--- config.mk ---
export PLATFORM = ihp-sg13g2
export DESIGN_NAME = cpu6502_interrupt_ctrl
export DESIGN_NICKNAME = d
export VERILOG_FILES = /design/src/rtl/cpu6502_pkg.sv /design/src/rtl/cpu6502_nmi_edge_detect.sv /design/src/rtl/cpu6502_interrupt_ctrl.sv
export SDC_FILE = /design/constraint.sdc
export NUM_CORES = 1
export LEC_CHECK = 0
export ABC_AREA = 1
export BUFFER_PORTS_ARGS = -buffer_cell sg13g2_buf_1
export CAP_MARGIN = 15
export CORE_AREA = 22 22 85 88
export CTS_CLUSTER_SIZE = 4
export DETAILED_ROUTE_END_ITERATION = 16
export DIE_AREA = 0 0 107 110
export PLACE_DENSITY = 0.57
export SLEW_MARGIN = 20
export SYNTH_ARGS = -nofsm -noshare
export SYNTH_HDL_FRONTEND = slang
export SYNTH_SLANG_ARGS = --single-unit
--- constraint.sdc ---
create_clock -name clock -period 1 [get_ports clock]
set_clock_uncertainty 0.05 [all_clocks]
set_input_delay 0.2 -clock clock [delete_from_list [all_inputs] [get_ports clock]]
set_output_delay 0.2 -clock clock [all_outputs]
set_load 0.005 [all_outputs]
--- src/rtl/cpu6502_pkg.sv ---
// Shared types and constants for the 6502 interrupt controller.
package cpu6502_pkg;

    typedef enum logic [1:0] {
        RESET_SEQ = 2'd0,
        IDLE      = 2'd1,
        PENDING   = 2'd2
    } irq_state_e;

    // Offsets from VECTOR_BASE to each vector's low byte.
    localparam logic [15:0] NMI_OFFSET   = 16'd0;
    localparam logic [15:0] RESET_OFFSET = 16'd2;
    localparam logic [15:0] IRQ_OFFSET   = 16'd4;

endpackage

--- src/rtl/cpu6502_nmi_edge_detect.sv ---
// Falling-edge detector and sticky latch for the active-low NMI line.
module cpu6502_nmi_edge_detect (
    input  logic clock,
    input  logic reset,
    input  logic enable,
    input  logic nmi_n,
    input  logic clear,
    output logic nmi_edge,
    output logic nmi_latch
);
    logic nmi_prev_q, nmi_prev_d;
    logic nmi_latch_q, nmi_latch_d;

    always_comb begin
        // NOTE: every variable gets a default first so no path can infer a latch.
        nmi_prev_d  = nmi_prev_q;
        nmi_latch_d = nmi_latch_q;
        nmi_edge    = enable && nmi_prev_q && !nmi_n;
        if (enable) begin
            nmi_prev_d = nmi_n;
        end
        // A new edge wins over a clear in the same cycle.
        if (nmi_edge) begin
            nmi_latch_d = 1'b1;
        end else if (enable && clear) begin
            nmi_latch_d = 1'b0;
        end
    end

    always_ff @(posedge clock) begin
        // NOTE: sequential state uses non-blocking assignments only.
        if (reset) begin
            // Track the live line during reset (1 when NMI is idle) so a line
            // held low through reset cannot look like a fresh edge on release.
            nmi_prev_q  <= nmi_n;
            nmi_latch_q <= 1'b0;
        end else begin
            nmi_prev_q  <= nmi_prev_d;
            nmi_latch_q <= nmi_latch_d;
        end
    end

    assign nmi_latch = nmi_latch_q;

endmodule

--- src/rtl/cpu6502_interrupt_ctrl.sv ---
// 6502 interrupt sequencing: reset/NMI/IRQ arbitration and vector selection.
// Optional service counter enabled by defining CPU6502_IRQ_COUNTER_EN.
module cpu6502_interrupt_ctrl
    import cpu6502_pkg::*;
#(
    parameter logic [15:0] VECTOR_BASE = 16'hFFFA
) (
    input  logic        clock,
    input  logic        cpuReset,
    input  logic        cpuClockEnable,
    input  logic        nmiN,
    input  logic        irqN,
    input  logic        irqDisable,
    input  logic        pollPoint,
    input  logic        vectorFetch,
    output logic        interruptPending,
    output logic        resetSequence,
    output logic [15:0] vectorAddress,
    output logic [15:0] serviceCount
);
    irq_state_e state_q, state_d;
    logic       pending_q, pending_d;
    logic       reset_seq_q, reset_seq_d;
    logic       nmi_edge, nmi_latch, nmi_clear;
    logic       irq_active, fetch_now;

    assign fetch_now  = cpuClockEnable && vectorFetch;
    assign irq_active = cpuClockEnable && !irqN;
    // The latch is consumed only when it actually steered the fetch to the NMI vector.
    assign nmi_clear  = vectorFetch && (state_q != RESET_SEQ) && nmi_latch;

    cpu6502_nmi_edge_detect u_nmi_edge (
        .clock    (clock),
        .reset    (cpuReset),
        .enable   (cpuClockEnable),
        .nmi_n    (nmiN),
        .clear    (nmi_clear),
        .nmi_edge (nmi_edge),
        .nmi_latch(nmi_latch)
    );

    always_comb begin
        state_d = state_q;
        if (cpuClockEnable) begin
            case (state_q)
                RESET_SEQ: if (vectorFetch) state_d = IDLE;
                IDLE: begin
                    if (pollPoint && (nmi_latch || nmi_edge || (irq_active && !irqDisable))) begin
                        state_d = PENDING;
                    end
                end
                PENDING:   if (vectorFetch) state_d = IDLE;
                default:   state_d = RESET_SEQ;
            endcase
        end
        pending_d   = (state_d == PENDING);
        reset_seq_d = (state_d == RESET_SEQ);
    end

    always_ff @(posedge clock) begin
        if (cpuReset) begin
            state_q     <= RESET_SEQ;
            pending_q   <= 1'b0;
            reset_seq_q <= 1'b1;
        end else begin
            state_q     <= state_d;
            pending_q   <= pending_d;
            reset_seq_q <= reset_seq_d;
        end
    end

    assign interruptPending = pending_q;
    assign resetSequence    = reset_seq_q;

    always_comb begin
        if (state_q == RESET_SEQ) begin
            vectorAddress = VECTOR_BASE + RESET_OFFSET;
        end else if (nmi_latch) begin
            vectorAddress = VECTOR_BASE + NMI_OFFSET;
        end else begin
            vectorAddress = VECTOR_BASE + IRQ_OFFSET;
        end
    end

`ifdef CPU6502_IRQ_COUNTER_EN
    logic [15:0] service_count_q, service_count_d;

    always_comb begin
        service_count_d = service_count_q;
        if (fetch_now && (state_q != RESET_SEQ)) begin
            service_count_d = service_count_q + 16'd1;
        end
    end

    always_ff @(posedge clock) begin
        if (cpuReset) begin
            service_count_q <= 16'd0;
        end else begin
            service_count_q <= service_count_d;
        end
    end

    assign serviceCount = service_count_q;
`else
    logic unused_fetch;
    assign unused_fetch = fetch_now;
    assign serviceCount = 16'd0;
`endif

endmodule

; ---- Yosys cells after proc, flatten, opt, wreduce, memory -nomap -nowiden
; Index checks and enable logic that the tools add are counted.
[word_totals]
reg_bits = 6
input_bits = 8
out_inout_bits = 34
word_cells = 37
[classes]
n_eq_ne = 3
muxes = 10
n_reduce_logical = 19
[ops]
columns = op, count
row1 = logical AND 1 bit, 8
row2 = two-way mux 2 bit, 3
row3 = two-way mux 3 bit, 2
row4 = nonzero test 2 bit, 3
row5 = "== test 2 bit, second input constant", 2
row6 = logical NOT 2 bit, 2
row7 = two-way mux 1 bit, 4
row8 = case mux 2 bit (2 select lines), 1
row9 = logical NOT 1 bit, 3
row10 = "== test 2 x 1 -> 1 bit, second input constant", 1
row11 = logical OR 1 bit, 2
row12 = OR reduction 2 bit, 1

; ---- Logic depth before layout (Yosys ltp)
; Gate-level depths: netlist of the first run.
[logic_depth]
depth_word = 9
mapped_depth = 9
mapped_depth_nobuf = 9

; ---- By module
; A second synthesis of the first run with hierarchy kept.
[hier_totals]
hier_cells = 75
area_unflattened_um2 = 829.2
[by_module_without_submodules]
columns = module, instances, cells_each, area_each_um2, seq_area_each_um2
row1 = cpu6502_interrupt_ctrl, 1, 63, 651.4, 196.0
row2 = cpu6502_nmi_edge_detect, 1, 12, 177.8, 98.0

; ---- Worst setup path before layout of the first run
; OpenSTA, ideal clock, no wires.
[synth_timing]
path_kind = input port to flip-flop
startpoint = in nmiN
endpoint = reg pending_q (netlist: interruptPending)
setup_time_ns = 0.116
arrival_ns = 0.615
required_time_ns = 0.834
setup_slack_ns = 0.219
cell_stages = 8
n_path_buf = 0
cell_sequence = inv_4 -> nand3_1 -> nand3_1 -> nand2_2 -> nand2_1 -> nand2_1 -> nand2_1 -> and2_1
[synth_via]
elab_chain_cells = 9
[synth_lines]
columns = element, line_no
row1 = "start, declared", cpu6502_interrupt_ctrl.sv:11  ; input logic nmiN,
row2 = logical NOT 1 bit, cpu6502_nmi_edge_detect.sv:18  ; nmi_edge = enable && nmi_prev_q && !nmi_n;
row3 = logical AND 1 bit, cpu6502_nmi_edge_detect.sv:18
row4 = logical OR 1 bit (2 in series), cpu6502_interrupt_ctrl.sv:48  ; if (pollPoint && (nmi_latch || nmi_edge || (irq_active && !irqDisable))) begin
row5 = logical AND 1 bit, cpu6502_interrupt_ctrl.sv:48
row6 = two-way mux 2 bit, cpu6502_interrupt_ctrl.sv:48
row7 = case mux 2 bit (2 select lines), cpu6502_interrupt_ctrl.sv:45  ; case (state_q)
row8 = two-way mux 2 bit, cpu6502_interrupt_ctrl.sv:44  ; if (cpuClockEnable) begin
row9 = == test 2 bit, cpu6502_interrupt_ctrl.sv:56  ; pending_d = (state_d == PENDING);
row10 = "end signal, assigned", cpu6502_interrupt_ctrl.sv:67  ; pending_q <= pending_d;
row11 = "end, declared", cpu6502_interrupt_ctrl.sv:22  ; logic pending_q, pending_d;
; Every way passes these cells.
; A chain may end at the register's enable or synchronous reset.

; ---- Final worst setup path of the first run
[layout_timing]
startpoint = reg state_q[1]
endpoint = out vectorAddress[2]
[layout_via]
elab_chain_cells = 2
[layout_lines]
columns = element, line_no
row1 = "start, declared", cpu6502_interrupt_ctrl.sv:21  ; irq_state_e state_q, state_d;
row2 = "start signal, assigned", cpu6502_interrupt_ctrl.sv:66  ; state_q <= state_d;
row3 = logical NOT 2 bit, cpu6502_interrupt_ctrl.sv:76  ; if (state_q == RESET_SEQ) begin
row4 = two-way mux 3 bit, cpu6502_interrupt_ctrl.sv:76
row5 = "end, declared", cpu6502_interrupt_ctrl.sv:18  ; output logic [15:0] vectorAddress,
; Every way passes these cells.

==> metrics.md, run 1 <==
| Metric | Value |
|---|---|
| Clock Path Buffers | 2 |
| Die H | 110 um |
| FMAX | 1.18 GHz |
| Unrepaired setup endpoints after global routing | false |
| Worst-path maximum fanout | 3 |
| Max-fanout violation count | 0 |
| Largest net degree at the start of global routing | 6 |
| Fill cells | approximately 300 |
| Resized Gates After CTS | 0 |
| Vias in the first global route | 367 |
| # diodes | 0 |
| Clock Latency Late Sink | 0.14 ns |
| Tmin final | approximately 0.85 ns |
| Worst EP arrival | about 0.60 ns |
| # Taps | 0 |
| Overflow after GRT | 0 |
| Leak | 192 nW |
| Reg2reg setup slack | 0.15 ns |
| CTS tree | done |
| Max-cap viol count | 0 |
| Initial DRC count | 15 |
| Critical path type | flop to output pin |
| Global Route Usage Sum | 0.0221 |
| Peak supply drop | 0.602 mV |
| Metal3 Routed Length | 917 um |
| H-tree depth | 1 |
| Vias per inst | 3.52 |
| Synth top cells by count | 30 x buf_1, 10 x nand2_1, 7 x inv_1 |
| Startpoint type of the worst setup path | flop |
| Worst slew pin tran | 0.0998 ns |
| DR WL Metal4 | approximately 7 um |
| Final number of setup-violating endpoints | 0 |
| Root Buffer | buf_2 |
| Nets | 100 |
| Detailed Place HPWL | approximately 1.6 mm |
| Clock transition at path regs | 0.04 ns |
| Unique masters post-synth | 16 |
| IO Count | 42 |
| Final Hold Vio Count | 0 |
| Routed via count | 317 |
| First-pass detailed-route iteration total | 2 |
| Max transition margin | 0.960 |
| GPL Wtd Cong | 0.531 |
| Area contributors post-synth | dfrbpq_1 37%, buf_1 27%, nand2_1 9.1% |
| Post-synth top area share | 0.369 |
| Routed Metal2 length | 842 um |
| DIE WIDTH | 107 um |
| Max-slew violations | 0 |
| Area grow syn2layout | 17.1% |
| Pwr dens | 542 mW/mm2 |
| Number of antenna violations at the first check in global routing | 0 |
| Sequential share of the synthesized area | 0.369 |
| I/O Buffers | 11 |
| Cell with the most instances after synthesis | buf_1 |
| Cts hold-fix bufs | 0 |
| Core box area | 0.00404 mm2 |
| Status | finished, final reports clean |
| CP Capture Type | output pin |
| Mapped Area | 797 um2 |
| Worst hold path type | input pin to flop |
| DRT antenna net count | 0 |
| CTS sink count | 6 |
| Syn avg cell area | 11.1 um2 |
| Final wirelength | 1.77 mm |
| DRC Markers | 0 |
| Die footprint | approximately 0.012 mm2 |
| Routed len/inst | 19.6 um |
| Post-CTS Setup Bufs | 0 |
| Post-Synthesis Cells | 72 |
| Rows | 17 |
| Initial Util | 0.197 |
| Cell count after placement | 87 |
| Required @ worst endpoint | about 0.75 ns |
| Tcrit/Tclk final | 0.845 |
| Synth warn | 1 |
| Register bit total from synthesis | 6 |
| Number of CTS-inserted buffers | 3 |
| Setup Total Neg Slack | 0 ns |
| Non-filler cells, final | 90 |
| Share of cells above drive strength 1 | 0.0889 |
| First-pass GRT wire length | 2.57 mm |
| Post-synth top area cell | dfrbpq_1 |
| Ys flop type | dfrbpq_1 |
## area by class of cell
type,instances,area [um2],share of cell area
Sequential cell,6,294,0.315
Tie cell,36,261,0.280
Clock buffer,3,27.2,0.0292
Multi-Input combinational cell,26,221,0.237
Timing Repair Buffer,11,79.8,0.0856
Inverter,8,49.0,0.0525
## sequential cells by signal, indices dropped and copies added, names as in the netlist
signal and count:
resetSequence 1, u_nmi_edge.nmi_prev_q 1, u_nmi_edge.nmi_latch 1, interruptPending 1
state_q 2
## critical path: stages, from the launching register on
cell,delay (ns)
dfrbpq_1,0.19
nor2_1,0.09
inv_1,0.05
nand2_1,0.04
buf_1,0.08
## metrics by stage
stage / utilization / setup WS, ns / hold slack, ns / total power, mW / cell area (um2)
after floorplan: - / 0.219 / 0.203 / 0.397 / 1040
after detailed placement: 0.224 / 0.0258 / 0.238 / 0.392 / 905
final: 0.231 / 0.155 / 0.200 / 0.505 / 933
after global routing: 0.231 / 0.0631 / 0.203 / 0.534 / 933
after CTS: 0.231 / 0.141 / 0.198 / 0.503 / 933
after global placement: 0.224 / 0.0249 / 0.231 / 0.391 / 905
## cell families after synthesis
group	synth area share
flops	0.369
buf+inv	0.335
other cells	0.0182
compound gates	0.0342
simple gates	0.244
## layout by cell type, fill, tap and decap left out, types with 2 or more instances in the layout
cell      synthesis  final
tiehi             1     19
tielo             1     17
buf_1            30     11
nand2_1          10     10
inv_1             7      7
dfrbpq_1          6      6
nand3_1           4      4
nor2_1            3      3
buf_2             0      3
o21ai_1           2      2
nor2_2            2      2
## path summary, 6_finish.rpt
check	start	endpoint	depth (start not counted)
worst max register to register	u_nmi_edge.nmi_prev_q	interruptPending	7
worst max-delay path	state_q[1]	vectorAddress[2]	4
worst min-delay path	cpuReset	u_nmi_edge.nmi_latch	2
worst min register to register	u_nmi_edge.nmi_prev_q	u_nmi_edge.nmi_prev_q	2
## layer usage
layer,vias to the layer above,part of all wire,global-route usage
Metal5,-,0,0
Metal3,4,0.52,0.0398
Metal2,123,0.48,0.0494
Metal4,0,0.0040,0
Metal1,190,-,-
## report_power, final
part | switching (mW) | internal [mW]
Combinational | 0.0421 | 0.0160
Sequential | 0.00333 | 0.334
Clock | 0.0508 | 0.0588
Total | 0.0963 | 0.409
(Power assumes the default switching activity.)
==> run 2, diff against run 1 <==
==> constraint.sdc (replaced) <==
create_clock -name clock -period 0.87 [get_ports clock]
set_clock_uncertainty 0.05 [all_clocks]
set_input_delay 0.174 -clock clock [delete_from_list [all_inputs] [get_ports clock]]
set_output_delay 0.174 -clock clock [all_outputs]
set_load 0.005 [all_outputs]
==> metrics.md, run 2 (same netlist as run 1, synthesis figures left out) <==
| Metric | Value |
|---|---|
| Status | finished, final reports clean |
| Tcrit/Tclk final | 0.929 |
| # diodes | 0 |
| Routed len/inst | between 15 and 20 um |
| Max-slew violations | 0 |
| Cell count after placement | 92 |
| Crit-path cells | nand3_1 -> nand3_1 -> nand2_2 -> nor2_2 -> nor2b_2 -> nor2_2 -> and2_1 |
| Initial Util | 0.197 |
| Tmin final | 0.808 ns |
| FMAX | 1.24 GHz |
| Cts hold-fix bufs | 0 |
| Setup Total Neg Slack | 0 ns |
| IO Count | between 40 and 50 |
| Most frequent cells in the layout | 19 x tiehi, 17 x tielo, 16 x buf_1 |
| Metal3 Routed Length | 934 um |
| Final wirelength | 1.81 mm |
| Clock transition at path regs | around 0.040 ns |
| Nets | 105 |
| DR top layer | Metal4 |
| Final Hold Vio Count | 0 |
| Core box area | a little over 0.004 mm2 |
| Global Route Usage Sum | 0.0225 |
| Worst-path maximum fanout | 2 |
| CP top delay family | simple AND/OR/NAND/NOR gates |
| Largest net degree at the start of global routing | 6 |
| # Taps | 0 |
| Leak | 189 nW |
| DRT antenna net count | 0 |
| Routed Metal2 length | 864 um |
| DR WL Metal4 | 14 um |
| Vias per inst | 3.51 |
| Share of cells above drive strength 1 | 0.116 |
| Final number of setup-violating endpoints | 0 |
| CP Capture Type | flop |
| Unrepaired setup endpoints after global routing | false |
| Worst hold path type | input pin to flop |
| Bufs and invs on worst path | 0 |
| Worst setup margin | 0.0621 ns |
| FF/Latch Area | 294 um2 |
| Number of CTS-inserted buffers | 3 |
| Area of the multi-input gates | approximately 230 um2 |
| CTS tree | done |
| Detailed Place HPWL | between 1.5 and 2 mm |
| CTS sink count | 6 |
| First-pass detailed-route iteration total | 4 |
| Clock Latency Late Sink | roughly 0.14 ns |
| Max-cap viol count | 0 |
| Largest reg by FF count | state_q |
| Overflow after GRT | 0 |
| Max reg flops | 2 |
| I/O Buffers | 11 |
| Pwr dens | 599 mW/mm2 |
| Clock Path Buffers | 2 |
| Slowest CP cell | dfrbpq_1 |
| Rows | 17 |
| Peak supply drop | 1.31 mV |
| Die H | 110 um |
| Hold slack final | between 0.15 and 0.2 ns |
| Max transition margin | 0.958 |
| Die footprint | 0.0118 mm2 |
| Number of antenna violations at the first check in global routing | 0 |
| First-pass GRT wire length | 2.60 mm |
| DIE WIDTH | ~110 um |
| Fill cells | 307 |
| H-tree depth | 1 |
| Vias in the first global route | 367 |
| Worst EP arrival | ~0.79 ns |
| GPL Wtd Cong | about 0.53 |
| Post-CTS Setup Bufs | 0 |
| Initial DRC count | 16 |
| Startpoint type of the worst setup path | flop |
| Worst slew pin tran | 0.106 ns |
| DRC Markers | 0 |
| Crit path largest cell delay | 0.18 ns |
| Routed via count | roughly 330 |
| Critical path type | flop to flop |
| Non-filler cells, final | 95 |
| Most common cell after layout, fill and taps aside | tiehi |
| Required @ worst endpoint | 0.85 ns |
| Max-fanout violation count | 0 |
| Area grow syn2layout | 23.0% |
| DP Worst Slack | -0.0804 ns |
| Root Buffer | buf_2 |
| Resized Gates After CTS | 0 |
run 2: cell count changes in the layout (fill, tap and decap cells not counted), sizes merged:
cell  delta
buf      +5
run 2: final cells by class:
type / instances / area share
Multi-Input combinational cell: 26 / 0.237
Sequential cell: 6 / 0.300
Inverter: 8 / 0.0500
Timing Repair Buffer: 16 / 0.119
Tie cell: 36 / 0.267
Clock buffer: 3 / 0.0278
run 2: worst paths after layout:
check	start	end	slack, ns	cells after the start
max	u_nmi_edge.nmi_prev_q	interruptPending	0.06	7
min	cpuReset	u_nmi_edge.nmi_latch	0.18	2
max reg2reg	u_nmi_edge.nmi_prev_q	interruptPending	0.06	7
min reg2reg	u_nmi_edge.nmi_prev_q	u_nmi_edge.nmi_prev_q	0.24	2
run 2: routing by layer:
metal   global-route usage  vias up
Metal3              0.0398        4
Metal2              0.0511      130
Metal5                   0        -
Metal1                   -      199
Metal4                   0        0
run 2: worst reg2reg max path, stage delays in order (launching register included):
cell,delay [ns]
dfrbpq_1,0.18
nand3_1,0.10
nand3_1,0.08
nand2_2,0.06
nor2_2,0.06
nor2b_2,0.04
nor2_2,0.05
and2_1,0.08
run 2: metrics by stage:
stage / total power [mW] / area, um2 / utilization
final: 0.587 / 980 / 0.242
after global routing: 0.614 / 980 / 0.242
after CTS: 0.582 / 969 / 0.240
after detailed placement: 0.455 / 942 / 0.233
after global placement: 0.454 / 942 / 0.233
after floorplan: 0.456 / 1040 / -
run 2: power by group:
part	switching, mW	total, mW	internal [mW]
sequential	0.00465	0.388	0.384
combinational	0.0503	0.0724	0.0221
clock	0.0588	0.127	0.0676
==> run 3, diff against run 2 <==
--- a/config.mk
+++ b/config.mk
@@ -6,13 +6,13 @@
 export NUM_CORES = 1
 export LEC_CHECK = 0
 export ABC_AREA = 1
-export BUFFER_PORTS_ARGS = -buffer_cell sg13g2_buf_1
 export CAP_MARGIN = 15
 export CORE_AREA = 22 22 85 88
 export CTS_CLUSTER_SIZE = 4
 export DETAILED_ROUTE_END_ITERATION = 16
 export DIE_AREA = 0 0 107 110
-export PLACE_DENSITY = 0.57
+export DONT_BUFFER_PORTS = 1
+export PLACE_DENSITY = 0.44
 export SLEW_MARGIN = 20
 export SYNTH_ARGS = -nofsm -noshare
 export SYNTH_HDL_FRONTEND = slang
==> metrics.md, run 3 (same netlist as run 1, synthesis figures left out) <==
| Metric | Value |
|---|---|
| Net Sw Frac | 0.187 |
| Max reg flops | 2 |
| DIE WIDTH | 107 um |
| Nets | 91 |
| Peak supply drop | 1.61 mV |
| DRT antenna net count | 0 |
| Clock Path Buffers | 2 |
| GPL Wtd Cong | 0.534 |
| Largest net degree at the start of global routing | 6 |
| Worst-path maximum fanout | 2 |
| Required @ worst endpoint | 0.85 ns |
| Clock Latency Late Sink | between 0.1 and 0.15 ns |
| CP Capture Type | flop |
| Initial Util | 0.197 |
| Max-cap viol count | 0 |
| Global Route Usage Sum | 0.0217 |
| Cts hold-fix bufs | 0 |
| IO Count | 42 |
| Crit-path cells | nand3_1 -> nand3_1 -> nand2_2 -> nor2_2 -> nor2b_2 -> nor2_2 -> and2_1 |
| CTS sink count | 6 |
| Flop pwr share | 0.679 |
| Die H | 110 um |
| Root Buffer | buf_2 |
| Area grow syn2layout | 10.0% |
| First-pass detailed-route iteration total | 3 |
| Status | finished, final reports clean |
| DR WL Metal4 | 0 um |
| I/O Buffers | 0 |
| Fill cells | between 300 and 400 |
| Core box area | 0.00404 mm2 |
| CTS tree | done |
| Internal | roughly 470 uW |
| Metal3 Routed Length | 828 um |
| Overflow after GRT | 0 |
| DRC Markers | 0 |
| # diodes | 0 |
| Crit path largest cell delay | 0.19 ns |
| Clk pwr share | 0.223 |
| Max-fanout violation count | 0 |
| Die footprint | 0.0118 mm2 |
| Pwr dens | 654 mW/mm2 |
| # Taps | 0 |
| Number of antenna violations at the first check in global routing | 0 |
| First-pass GRT wire length | 2.46 mm |
| Final number of setup-violating endpoints | 0 |
| Tcrit/Tclk final | 0.945 |
| Leak | 195 nW |
| Largest reg by FF count | state_q |
| H-tree depth | 1 |
| Worst setup margin | roughly 0.048 ns |
| Rows | 17 |
| Number of CTS-inserted buffers | 3 |
| DP Worst Slack | 0.0267 ns |
| Final Hold Vio Count | 0 |
| Worst EP arrival | 0.80 ns |
| Most common cell after layout, fill and taps aside | tiehi |
| Unrepaired setup endpoints after global routing | true |
| Slowest CP cell | dfrbpq_1 |
| Clock transition at path regs | about 0.040 ns |
| Final wirelength | between 1.5 and 2 mm |
| Routed via count | 297 |
| Comb pwr share | 0.098 |
| Routed Metal2 length | 983 um |
| Vias in the first global route | 305 |
| Max-slew violations | 0 |
| Vias per inst | 3.67 |
| FMAX | 1.22 GHz |
| Detailed Place HPWL | 1.63 mm |
| Initial DRC count | 9 |
| Routed len/inst | 22.4 um |
| Critical path type | flop to flop |
| Most frequent cells in the layout | 19 x tiehi, 17 x tielo, 8 x nand2_1 |
| Sw power | ~110 uW |
| Startpoint type of the worst setup path | flop |
| Worst slew pin tran | 0.0913 ns |
| Tmin final | 0.822 ns |
| Worst hold path type | input pin to flop |
| Share of cells above drive strength 1 | 0.136 |
| Hold slack final | between 0.02 and 0.03 ns |
| Max transition margin | 0.964 |
run 3: layout make-up:
cell class / count / area, um2 / share of cell area
tie: 36 / 261 / 0.298
inverter: 8 / 49.0 / 0.0559
multi-input combinational: 26 / 229 / 0.261
clock buffer: 3 / 27.2 / 0.0311
timing repair buffer: 2 / 14.5 / 0.0166
sequential: 6 / 296 / 0.337
run 3: path summary, 6_finish.rpt:
check / slack [ns] / end / cells after the start / startpoint
worst max-delay path: 0.05 / interruptPending / 7 / u_nmi_edge.nmi_prev_q
worst min-delay path: 0.03 / u_nmi_edge.nmi_latch / 1 / cpuReset
worst max register to register: 0.05 / interruptPending / 7 / u_nmi_edge.nmi_prev_q
worst min register to register: 0.27 / u_nmi_edge.nmi_latch / 2 / u_nmi_edge.nmi_latch
run 3: timing repair:
action | in CTS | in global routing
setup endpoints to repair | 0 | 3
setup buffers | 0 | 2
resized for setup | 0 | 3
run 3: critical path: cells and delay by family (launching register included):
| family | cells | cell delay [ns] |
|---|---|---|
| flops | 1 | 0.19 |
| simple gates | 7 | 0.48 |
run 3: power by group through the flow:
stage          clock network [mW]  logic [mW]  registers (mW)
3_5_place_dp                    0      0.0450           0.393
2_1_floorplan                   0      0.0652           0.391
3_3_place_gp                    0      0.0444           0.392
6_report                    0.128      0.0564           0.389
5_1_grt                     0.148      0.0680           0.390
4_1_cts                     0.133      0.0450           0.388
run 3: per-layer routing:
metal	part of all wire	vias to the layer above	global-route usage
Metal1	-	171	-
Metal5	0	-	0
Metal4	0	0	0
Metal2	0.54	126	0.0572
Metal3	0.46	0	0.0322
run 3: per-stage QoR:
stage	std cells	TNS (ns)	util	area, um2	power, mW
floorplan	106	0	-	1040	0.456
global placement	76	0	0.204	826	0.437
detailed placement	76	0	0.204	826	0.438
CTS	79	0	0.211	853	0.566
global route	81	-0.0195	0.217	876	0.606
finish	81	0	0.217	876	0.573
